[config.mk]
export PLATFORM = ihp-sg13g2
export DESIGN_NAME = pixel_capture_sequencer_flat
export DESIGN_NICKNAME = d
export VERILOG_FILES = /design/src/rtl/pixel_capture_sequencer_if.sv /design/src/rtl/pixel_capture_sequencer.sv /design/src/flat_wrapper.sv
export SDC_FILE = /design/constraint.sdc
export NUM_CORES = 1
export LEC_CHECK = 0
export BUFFER_PORTS_ARGS = -buffer_cell sg13g2_buf_2
export CAP_MARGIN = 20
export CORE_MARGIN = 18
export CORE_UTILIZATION = 45
export CTS_BUF_LIST = sg13g2_buf_2 sg13g2_buf_4 sg13g2_buf_8
export CTS_CLUSTER_DIAMETER = 150
export DETAILED_ROUTE_END_ITERATION = 10
export PLACE_DENSITY = 0.72
export SLEW_MARGIN = 20
export SYNTH_ARGS = -nofsm -noshare
export SYNTH_HDL_FRONTEND = slang
export SYNTH_SLANG_ARGS = --single-unit
[constraint.sdc]
create_clock -name clk -period 2.3 [get_ports clk]
set_input_delay 0.46 -clock clk [delete_from_list [all_inputs] [get_ports clk]]
set_output_delay 0.46 -clock clk [all_outputs]
set_load 0.01 [all_outputs]
[src/rtl/pixel_capture_sequencer_if.sv]
// pixel_capture_sequencer_if: camera timing/byte inputs, queue-full flags and pixel write outputs of the capture sequencer
interface pixel_capture_sequencer_if;
  logic vsync;
  logic href;
  logic pix_vld;
  logic [7:0] din;
  logic Rful;
  logic Gful;
  logic Bful;
  logic [11:0] pshdta;
  logic Wrtcmplt;
  logic frame_done;
  logic [7:0] drop_cnt;
  logic busy;
  modport master (
    output vsync, href, pix_vld, din, Rful, Gful, Bful,
    input pshdta, Wrtcmplt, frame_done, drop_cnt, busy
  );
  modport slave (
    input vsync, href, pix_vld, din, Rful, Gful, Bful,
    output pshdta, Wrtcmplt, frame_done, drop_cnt, busy
  );
endinterface

[src/rtl/pixel_capture_sequencer.sv]
// pixel_capture_sequencer: picks three lines per frame from vsync/href timing and packs camera byte pairs into RGB444 queue writes
module pixel_capture_sequencer #(
  parameter logic [7:0] LINE_A = 8'h20,
  parameter logic [7:0] LINE_B = 8'h80,
  parameter logic [7:0] LINE_C = 8'hF0,
  parameter int PIX_PER_LINE = 64
) (
  input logic clk,
  input logic res,
  pixel_capture_sequencer_if.slave bus
);
  typedef enum logic [2:0] {IDLE, SYNC, WAIT_LINE, CAPTURE, LINE_END} state_t;
  state_t state, state_nxt;
  logic vs_q, hr_q, wrapped, phase, fd_nxt;
  logic [7:0] line_cnt, pix_cnt, cap_line;
  logic [3:0] r;
  logic vs_rise, vs_fall, hr_rise, hr_fall, sel, take, full, start;
  assign vs_rise = bus.vsync & ~vs_q;
  assign vs_fall = ~bus.vsync & vs_q;
  assign hr_rise = bus.href & ~hr_q;
  assign hr_fall = ~bus.href & hr_q;
  assign sel = ~wrapped & (line_cnt == LINE_A | line_cnt == LINE_B | line_cnt == LINE_C);
  assign take = state == CAPTURE & bus.pix_vld & phase;
  assign full = bus.Rful | bus.Gful | bus.Bful;
  assign start = state == WAIT_LINE & state_nxt == CAPTURE;
  assign bus.busy = state != IDLE;
  always_comb begin
    state_nxt = state;
    fd_nxt = 1'b0;
    case (state)
      IDLE: state_nxt = bus.vsync ? SYNC : IDLE;
      SYNC: state_nxt = vs_fall ? WAIT_LINE : SYNC;
      WAIT_LINE: state_nxt = hr_rise & sel ? CAPTURE : WAIT_LINE;
      CAPTURE: state_nxt = hr_fall | (take & pix_cnt == 8'(PIX_PER_LINE - 1)) ? LINE_END : CAPTURE;
      LINE_END: begin
        fd_nxt = cap_line == LINE_C;
        state_nxt = fd_nxt ? IDLE : WAIT_LINE;
      end
      default: state_nxt = IDLE;
    endcase
    // a new frame starting mid-sequence abandons the current one without frame_done
    if (vs_rise) begin
      state_nxt = SYNC;
      fd_nxt = 1'b0;
    end
  end
  always_ff @(posedge clk or posedge res) begin
    if (res) begin
      state <= IDLE;
      vs_q <= 1'b0;
      hr_q <= 1'b0;
      wrapped <= 1'b0;
      phase <= 1'b0;
      line_cnt <= 8'd0;
      pix_cnt <= 8'd0;
      cap_line <= 8'd0;
      r <= 4'd0;
      bus.pshdta <= 12'd0;
      bus.Wrtcmplt <= 1'b0;
      bus.frame_done <= 1'b0;
      bus.drop_cnt <= 8'd0;
    end else begin
      state <= state_nxt;
      vs_q <= bus.vsync;
      hr_q <= bus.href;
      bus.frame_done <= fd_nxt;
      bus.Wrtcmplt <= take & ~full;
      if (take & ~full) bus.pshdta <= {r, bus.din};
      if (take & full & bus.drop_cnt != 8'hFF) bus.drop_cnt <= bus.drop_cnt + 8'd1;
      if (vs_rise) begin
        line_cnt <= 8'd0;
        wrapped <= 1'b0;
      end else if (hr_fall) begin
        line_cnt <= line_cnt + 8'd1;
        if (line_cnt == 8'hFF) wrapped <= 1'b1;
      end
      if (start) begin
        pix_cnt <= 8'd0;
        phase <= 1'b0;
        cap_line <= line_cnt;
      end else if (state == CAPTURE & bus.pix_vld) begin
        phase <= ~phase;
        if (!phase) r <= bus.din[3:0];
        else pix_cnt <= pix_cnt + 8'd1;
      end
    end
  end
endmodule

[src/flat_wrapper.sv]
// flat-port wrapper written by rule: the top's interface ports become plain ports
module pixel_capture_sequencer_flat 
#(
  parameter logic [7:0] LINE_A = 8'h20,
  parameter logic [7:0] LINE_B = 8'h80,
  parameter logic [7:0] LINE_C = 8'hF0,
  parameter int PIX_PER_LINE = 64
)
  (clk, res, bus_vsync, bus_href, bus_pix_vld, bus_din, bus_Rful, bus_Gful, bus_Bful, bus_pshdta, bus_Wrtcmplt, bus_frame_done, bus_drop_cnt, bus_busy);
  pixel_capture_sequencer_if bus_i ();
  input logic clk;
  input logic res;
  input wire logic [$bits(bus_i.vsync)-1:0] bus_vsync;
  input wire logic [$bits(bus_i.href)-1:0] bus_href;
  input wire logic [$bits(bus_i.pix_vld)-1:0] bus_pix_vld;
  input wire logic [$bits(bus_i.din)-1:0] bus_din;
  input wire logic [$bits(bus_i.Rful)-1:0] bus_Rful;
  input wire logic [$bits(bus_i.Gful)-1:0] bus_Gful;
  input wire logic [$bits(bus_i.Bful)-1:0] bus_Bful;
  output wire logic [$bits(bus_i.pshdta)-1:0] bus_pshdta;
  output wire logic [$bits(bus_i.Wrtcmplt)-1:0] bus_Wrtcmplt;
  output wire logic [$bits(bus_i.frame_done)-1:0] bus_frame_done;
  output wire logic [$bits(bus_i.drop_cnt)-1:0] bus_drop_cnt;
  output wire logic [$bits(bus_i.busy)-1:0] bus_busy;
  assign bus_i.vsync = bus_vsync;
  assign bus_i.href = bus_href;
  assign bus_i.pix_vld = bus_pix_vld;
  assign bus_i.din = bus_din;
  assign bus_i.Rful = bus_Rful;
  assign bus_i.Gful = bus_Gful;
  assign bus_i.Bful = bus_Bful;
  assign bus_pshdta = bus_i.pshdta;
  assign bus_Wrtcmplt = bus_i.Wrtcmplt;
  assign bus_frame_done = bus_i.frame_done;
  assign bus_drop_cnt = bus_i.drop_cnt;
  assign bus_busy = bus_i.busy;
  pixel_capture_sequencer #(.LINE_A(LINE_A), .LINE_B(LINE_B), .LINE_C(LINE_C), .PIX_PER_LINE(PIX_PER_LINE)) u_core (.clk(clk), .res(res), .bus(bus_i));
endmodule
* Word-level counts from Yosys, hierarchy flattened *
Cells that the tools add are included.

storage, ports and cells
  flip-flop bits (word level) = 57
  bits of input ports = 16
  output and inout port bits = 23
  word-level logic and storage cells = 82

operators by class
  add/sub/neg operators = 3
  equality and inequality tests = 12
  mux-type cells = 19
  bitwise logic cells = 26
  reduce and logical (&&, ||, !) cells = 9

operator list
  operator               number
  $mux W8                5
  $eq A8 B8 Y1 const B   4
  $add A8 B1 Y8 const B  3
  $eq A8 B6 Y1 const B   2
  $pmux W3 S5            1
  $and A1 B1 Y1          13
  $eq A3 B2 Y1 const B   3
  $mux W1                9
  $ne A8 B8 Y1 const B   1
  $not A1 Y1             8
  $reduce_bool A2 Y1     4
  $mux W3                2
  $or A1 B1 Y1           5
  $mux W2                2
  $reduce_and A2 Y1      2
  $eq A3 B1 Y1 const B   1
  $eq A3 B3 Y1 const B   1
  $logic_not A3 Y1       1
  $reduce_and A3 Y1      1
  $reduce_bool A3 Y1     1

* Longest topological paths before layout *
Gate-level depths: netlist (run 1).

  depth in word-level cells = 12
  mapped depth = 7
  mapped depth without buffers = 4

* Worst setup path after synthesis (run 1) *
No wires, ideal clock.

  path type = input to register
  from = in bus_href
  to = reg u_core.cap_line[4]
  setup time = 0.123 ns
  arrival = 1.200 ns
  data required time = 2.177 ns
  slack = 0.977 ns
  stages = 4
  buffers on the path = 0
  cells stage by stage = nor2b_1 -> nand4_1 -> nor3_2 -> mux2_2

on the way
  word-level cells in the longest chain between the ends = 8
  elaborated cells on any way between the ends = 11
  those cells by class = 1 x eq/ne; 4 x mux; 6 x bitwise

RTL lines
  item                    line                           text
  start: declaration      flat_wrapper.sv:14             input wire logic [$bits(bus_i.href)-1:0] bus_href;
  $not A1 Y1              pixel_capture_sequencer.sv:21  assign hr_fall = ~bus.href & hr_q;
  $and A1 B1 Y1           pixel_capture_sequencer.sv:21
  $or A1 B1 Y1            pixel_capture_sequencer.sv:34  CAPTURE: state_nxt = hr_fall | (take & pix_cnt == 8'(PIX_PER_LINE - 1)) ? LINE_END : CAPTURE;
  $mux W3                 pixel_capture_sequencer.sv:34
  $pmux W3 S5 *           pixel_capture_sequencer.sv:30  case (state)
  $mux W3 *               pixel_capture_sequencer.sv:42  if (vs_rise) begin
  $eq A3 B2 Y1 *          pixel_capture_sequencer.sv:25  assign start = state == WAIT_LINE & state_nxt == CAPTURE;
  $and A1 B1 Y1 *         pixel_capture_sequencer.sv:25
  end signal: assignment  pixel_capture_sequencer.sv:80  cap_line <= line_cnt;
  end: declaration        pixel_capture_sequencer.sv:15  logic [7:0] line_cnt, pix_cnt, cap_line;

Mark *: on every way between the ends. The rest lies on a longest branch, timed or not.
A chain may end at the register's enable or synchronous reset.

* Final worst setup path (run 1) *
  from = reg u_core.state[0]
  to = reg u_core.bus.pshdta[4] (netlist name)

on the way
  word-level cells in the longest chain between the ends = 4

RTL lines
  item                         line                           text
  start: declaration           pixel_capture_sequencer.sv:13  state_t state, state_nxt;
  start signal: assignment     pixel_capture_sequencer.sv:63  state <= state_nxt;
  $eq A3 B2 Y1                 pixel_capture_sequencer.sv:23  assign take = state == CAPTURE & bus.pix_vld & phase;
  $and A1 B1 Y1 (2 in series)  pixel_capture_sequencer.sv:23
  $and A1 B1 Y1                pixel_capture_sequencer.sv:68  if (take & ~full) bus.pshdta <= {r, bus.din};

Every way passes these cells.

==> summary.txt, run 1 <==
Placed design
  • Placed Cells: 271
  • Gpl congestion: 0.500
  • Place WS: 0.654 ns
  • HPWL Detailed: 5210 um
  • IO Port Bufs: 38

Floorplanning
  • I/O Pins: 39
  • Row count: 26
  • Initial core utilization: 0.467
  • Core area: 9950 um^2
  • Die height: 138 um
  • Tapcell count: 0
  • Area of the die: 19000 um^2
  • Die width: 138 um

Global routing
  • GRT overflow: 0
  • Antenna violations before repair: 0
  • Tot GR Track Use: 0.0550
  • First-pass GRT wire length: 11500 um
  • Largest net degree at the start of global routing: 17
  • Vias in the first global route: 1843

Timing
  • Final period util: 0.619
  • Final setup violation count: 0
  • Fin crit period: 1.42 ns
  • Total Negative Setup Slacks: 0 ns
  • Worst clock skew: 0.00487 ns
  • Fmax: 702 MHz
  • Relative slew slack: 0.835
  • Fin worst setup slack: 0.876 ns
  • Fin. Hold Viols: 0
  • RSZ-0062 raised after global routing: no
  • Pins over their fanout limit: 1
  • Worst-Margin Slew: 0.414 ns
  • Slew Viols, Final: 0

Clock network
  • Setup bufs post-CTS: 0
  • Root Buffer: buf_4
  • H-tree levels: 4
  • Clock-pin slew on the worst setup and hold paths: 0.03 ns
  • Num CTS Buffers: 17
  • TritonCTS clock tree: built
  • CTS Hold Bufs: 0
  • Post-cts resize count: 0
  • Clock Latency Late Sink: 0.33 ns
  • Clock sinks: 57
  • Clk buf depth: 2

Critical path
  • Crit path kind: reg -> reg
  • Worst-path fanout max: 8
  • Crit start category: register
  • CP endpoint kind: register
  • Critical Path AT: 1.64 ns
  • Critical Path RT: 2.51 ns
  • R2R setup slack: 0.88 ns

Yosys
  • Sequential area share after synthesis: 0.600
  • Cells after synthesis: 225
  • Unique masters post-synth: 29
  • Mapped Nets: 241
  • Synth warn: 1
  • Yosys reg bits: 57
  • Mean Syn Cell Area: 20.7 um^2
  • Synthesized area: 4650 um^2
  • Post-synth top flop: dfrbpq_1

Cells and area
  • Final std cells w/o fill: 295
  • Share of cells above drive strength 1: 0.214
  • Final Net Count: 306
  • Layout overhead on the synthesized area: 17.2%
  • Antenna Cells: 0

Route
  • Metal4 wire length: 74 um
  • Post-DRT Antenna Nets: 0
  • Vias post-DR: 1750
  • Avg WL per Cell: 23.8 um
  • Drt drc: 0
  • WL Metal2: 3930 um
  • WL Metal3: 3000 um
  • Vias per cell: 5.93
  • First DRT Iteration DRCs: 85
  • DRT Pass-1 Iters: 4
  • WL final: 7010 um

Power and ir drop
  • Power Dens Cells: 521 nW/um^2
  • Peak VDD IR: 3940 uV
  • Leak Pwr: 314 nW
  • Power Total: 2.84 mW

Run status
  • Failing checks: max-fanout violations
  • Status: complete, but fails checks

Flow run
  • Maxcap violations: 0

Worst hold path
  • Hold Crit Class: in -> reg
-- final timing paths --
check                           cells after the start              endpoint          startpoint
worst max-delay path                                6  u_core.bus.pshdta[4]     u_core.state[0]
worst min register to register                      1    u_core.cap_line[1]  u_core.cap_line[1]
min in group asynchronous                           2     u_core.pix_cnt[2]                 res
max in group asynchronous                           4    u_core.cap_line[5]                 res
worst max register to register                      6  u_core.bus.pshdta[4]     u_core.state[0]
worst min-delay path                                1           u_core.hr_q            bus_href
-- worst max-delay path, cell delays in order (launching register included) --
cell and delay [ns]:
dfrbpq_1 0.26, nand3b_1 0.11, buf_1 0.17, nor2_1 0.12, and2_1 0.21, buf_1 0.24
mux2_1 0.21
-- sequential cells by signal (all words and copies together) (netlist names) --
signal / count
u_core.phase: 1
u_core.cap_line: 8
u_core.bus.Wrtcmplt: 1
u_core.wrapped: 1
u_core.r: 4
u_core.pix_cnt: 8
u_core.bus.pshdta: 12
u_core.hr_q: 1
u_core.vs_q: 1
u_core.bus.drop_cnt: 8
u_core.line_cnt: 8
u_core.state: 3
u_core.bus.frame_done: 1
-- routing by layer --
metal	vias to the layer above	share of wire	GRT usage
Metal1	951	-	-
Metal3	16	0.43	0.0795
Metal5	-	0	0
Metal4	0	0.011	0
Metal2	783	0.56	0.149
-- metrics by stage --
stage	utilization	cell area [um^2]	hold WS [ns]
2_1_floorplan	-	4650	0.256
3_3_place_gp	0.504	5020	0.269
3_5_place_dp	0.504	5020	0.268
4_1_cts	0.548	5450	0.222
5_1_grt	0.548	5450	0.186
6_report	0.548	5450	0.234
-- where the power goes --
group          switching (mW)  internal, mW
Clock                   0.286         0.532
Combinational           0.161         0.178
Sequential             0.0897          1.59
Total                   0.537          2.30
-- synthesized netlist by cell type, types with 3 or more instances --
cell type  count  share of area
nand4_1        7          0.016
nand2_1        9          0.014
nor4_1         9          0.021
nor3_1         7          0.014
inv_1         14          0.016
xor2_1         4          0.012
nand2b_1       4         0.0078
nand3_1        3         0.0059
nor2b_1       10          0.020
mux2_2         4          0.017
and2_1         4         0.0078
o21ai_1        6          0.012
a21oi_1        4         0.0078
dfrbpq_1      57           0.60
buf_1          5         0.0078
mux2_1        19          0.074
nor2_1        25          0.039
xnor2_1       15          0.047
nand3b_1       3         0.0082
-- final cells by class --
type / count / area [um^2]
multi-input cells: 146 / 1690
inverters: 14 / 76.2
fillers: 525 / 4500
flip-flops and latches: 57 / 2790
repair buffers: 54 / 461
clock buffers: 17 / 392
clock inverters: 7 / 38.1
-- placed cells by master, fill, tap and decap left out --
cell type  instances
or3_1              2
a221oi_1           1
mux2_1            19
nand4_1            7
nor3_2             2
or2_1              1
a22oi_1            2
a21oi_1            4
nor4_1             9
buf_8             16
or4_1              1
dfrbpq_1          57
nand3b_1           3
nor4_2             2
and2_1             4
buf_2             38
nand2b_1           4
buf_4              1
nor2_1            25
o21ai_1            6
xor2_1             4
nor2b_1           10
nand3_1            3
buf_1             16
nand2_1            9
xnor2_1           15
mux2_2             4
inv_1             21
a21o_1             2
nor3_1             7
-- cell families after synthesis --
family	synth area share
buffers and inverters	0.0363
multiplexers	0.0913
AO/OA/AOI/OAI	0.0327
AND/OR/NAND/NOR	0.180
flip-flops	0.600
XOR/XNOR	0.0593
Power figures use the tool's default switching activity.
==> inputs of run 2 (changes only) <==
- clock period: 2.3 -> 1.4 ns (I/O delays scaled with it)
==> summary.txt, run 2 (synthesis results as in run 1) <==
Power and ir drop
  • Leak Pwr: 310 nW (-1.4%)
  • Sw Share: 0.189 (-0.000565)
  • Sequential power share: 0.591 (about the same)
  • Power Dens Cells: 844 nW/um^2 (+62%)
  • Clock share of power: 0.288 (about the same)
  • Peak VDD IR: 4280 uV (+8.6%)
  • Psw: 0.880 mW (+64%)
  • Comb power frac: 0.121 (about the same)
  • P_int: 3.78 mW (+65%)

Clock network
  • Root Buffer: buf_4
  • H-tree levels: 4 (unchanged)
  • Post-cts resize count: 0 (unchanged)
  • Clock sinks: 57 (unchanged)
  • Clock-pin slew on the worst setup and hold paths: 0.03 ns (about the same)
  • CTS Hold Bufs: 0 (unchanged)
  • Num CTS Buffers: 17 (unchanged)
  • Clock Latency Late Sink: 0.33 ns (about the same)
  • Clk buf depth: 2 (unchanged)
  • TritonCTS clock tree: built
  • Setup bufs post-CTS: 0 (unchanged)

Critical path
  • FF-to-FF path depth: 5 (-1)
  • Reg2reg end: u_core.pix_cnt[0]
  • Crit path kind: reg -> reg
  • Critical Path RT: 1.61 ns (-0.90 ns)
  • R2R setup slack: 0.15 ns (-0.72 ns)
  • Crit start category: register
  • Worst-path fanout max: 8 (unchanged)
  • RR Startpoint: u_core.line_cnt[0]
  • Critical Path AT: 1.45 ns (-0.19 ns)
  • CP endpoint kind: register

Cells and area
  • Filler cells: 527 (+0.38%)
  • Layout overhead on the synthesized area: 18.8%
  • Commonest cells after routing, fill and taps aside: 57 x dfrbpq_1, 42 x buf_2, 25 x nor2_1
  • Most flop-heavy register: u_core.bus.pshdta
  • Final std cells w/o fill: 302 (+2.4%)
  • Multi-input gate area: 1690 um^2 (unchanged)
  • Share of cells above drive strength 1: 0.228 (+0.0149)
  • Final Net Count: 313 (+2.3%)
  • Antenna Cells: 0 (unchanged)
  • Commonest non-fill, non-tap cell in the layout: dfrbpq_1
  • Fin util: 0.555 (+0.00766)
  • Register Area: 2790 um^2 (unchanged)
  • Largest register FFs: 12 (unchanged)

Run status
  • Failing checks: max-fanout violations
  • Status: complete, but fails checks

Floorplanning
  • Die width: 138 um (unchanged)
  • Core area: 9950 um^2 (unchanged)
  • I/O Pins: 39 (unchanged)
  • Tapcell count: 0 (unchanged)
  • Initial core utilization: 0.467 (unchanged)
  • Area of the die: 19000 um^2 (unchanged)
  • Die height: 138 um (unchanged)
  • Row count: 26 (unchanged)

Global routing
  • Largest net degree at the start of global routing: 17 (unchanged)
  • GRT overflow: 0 (unchanged)
  • Tot GR Track Use: 0.0573 (+0.00231)
  • Antenna violations before repair: 0 (unchanged)
  • First-pass GRT wire length: 12100 um (+4.8%)
  • Vias in the first global route: 1940 (+5.3%)

Route
  • WL final: 7330 um (+4.6%)
  • Vias post-DR: 1803 (+3.0%)
  • Post-DRT Antenna Nets: 0 (unchanged)
  • DRT Pass-1 Iters: 4 (unchanged)
  • First DRT Iteration DRCs: 70 (-18%)
  • Drt drc: 0 (unchanged)
  • Vias per cell: 5.97 (+0.64%)
  • Avg WL per Cell: 24.3 um (+2.2%)

Timing
  • Worst-Margin Slew: 0.312 ns (-0.102 ns)
  • Pins over their fanout limit: 1 (unchanged)
  • Fmax: 802 MHz (+14%)
  • Fin crit period: 1.25 ns (-0.178 ns)
  • Fin. Hold Viols: 0 (unchanged)
  • Relative slew slack: 0.876 (+0.0407)
  • Total Negative Setup Slacks: 0 ns (unchanged)
  • Final setup violation count: 0 (unchanged)
  • RSZ-0062 raised after global routing: no
  • Slew Viols, Final: 0 (unchanged)
  • Final period util: 0.890 (+0.271)
  • Worst clock skew: 0.00407 ns (-0.000806 ns)

Worst hold path
  • Hold Crit Class: in -> reg
  • Hold Path Depth: 1 (unchanged)
  • Hold path endpoint: u_core.hr_q
  • Min-delay src: bus_href

Placed design
  • Placed Cells: 278 (+2.6%)
  • IO Port Bufs: 38 (unchanged)
  • Gpl congestion: 0.491 (-1.8%)
  • HPWL Detailed: 5630 um (+8.0%)

Flow run
  • Maxcap violations: 0 (unchanged)
==> run 2: worst max-delay path: stages (launching register included) <==
cell      delay [ns]
dfrbpq_1        0.22
nor4_2          0.15
nand4_1         0.19
nor3_2          0.30
buf_1           0.21
nor2_1          0.06
==> run 2: routing by layer <==
metal	vias to the layer above	wire, um	global-route usage
Metal1	962	-	-
Metal5	-	0	0
Metal3	36	3000	0.0840
Metal2	805	4210	0.154
Metal4	0	115	0
==> run 2: final cells by class <==
cell class	instances	share of cell area
Sequential cell	57	0.505
Multi-Input combinational cell	146	0.306
Timing Repair Buffer	61	0.0968
Clock buffer	17	0.0709
Inverter	14	0.0141
Clock inverter	7	0.00689
==> run 2: how the worst max path moves through the flow <==
stage,endpoint,slack [ns],cells after the start,startpoint
global placement,u_core.pix_cnt[2],0.09,6,bus_href
floorplan,u_core.cap_line[4],0.26,4,bus_href
finish,u_core.pix_cnt[0],0.15,5,u_core.line_cnt[0]
CTS,u_core.pix_cnt[0],0.13,5,u_core.line_cnt[0]
global route,u_core.pix_cnt[2],0.009,5,u_core.state[1]
detailed placement,u_core.pix_cnt[0],0.07,6,bus_href
==> run 2: power groups by stage <==
| stage | clock (mW) | combinational, mW | sequential (mW) |
|---|---|---|---|
| detailed placement | 0 | 0.572 | 2.78 |
| finish | 1.35 | 0.565 | 2.76 |
| floorplan | 0 | 0.324 | 2.78 |
| CTS | 1.37 | 0.576 | 2.76 |
| global placement | 0 | 0.560 | 2.77 |
| global route | 1.44 | 0.630 | 2.79 |
==> run 2: metrics by stage <==
step / setup slack (ns) / area, um^2 / total power, mW / hold slack (ns)
after floorplan: 0.257 / 4650 / 3.10 / 0.256
after global placement: 0.0878 / 5100 / 3.33 / 0.266
after detailed placement: 0.0744 / 5100 / 3.35 / 0.268
after CTS: 0.134 / 5530 / 4.70 / 0.0423
after global routing: 0.00929 / 5530 / 4.86 / 0.0274
final: 0.154 / 5530 / 4.67 / 0.0569
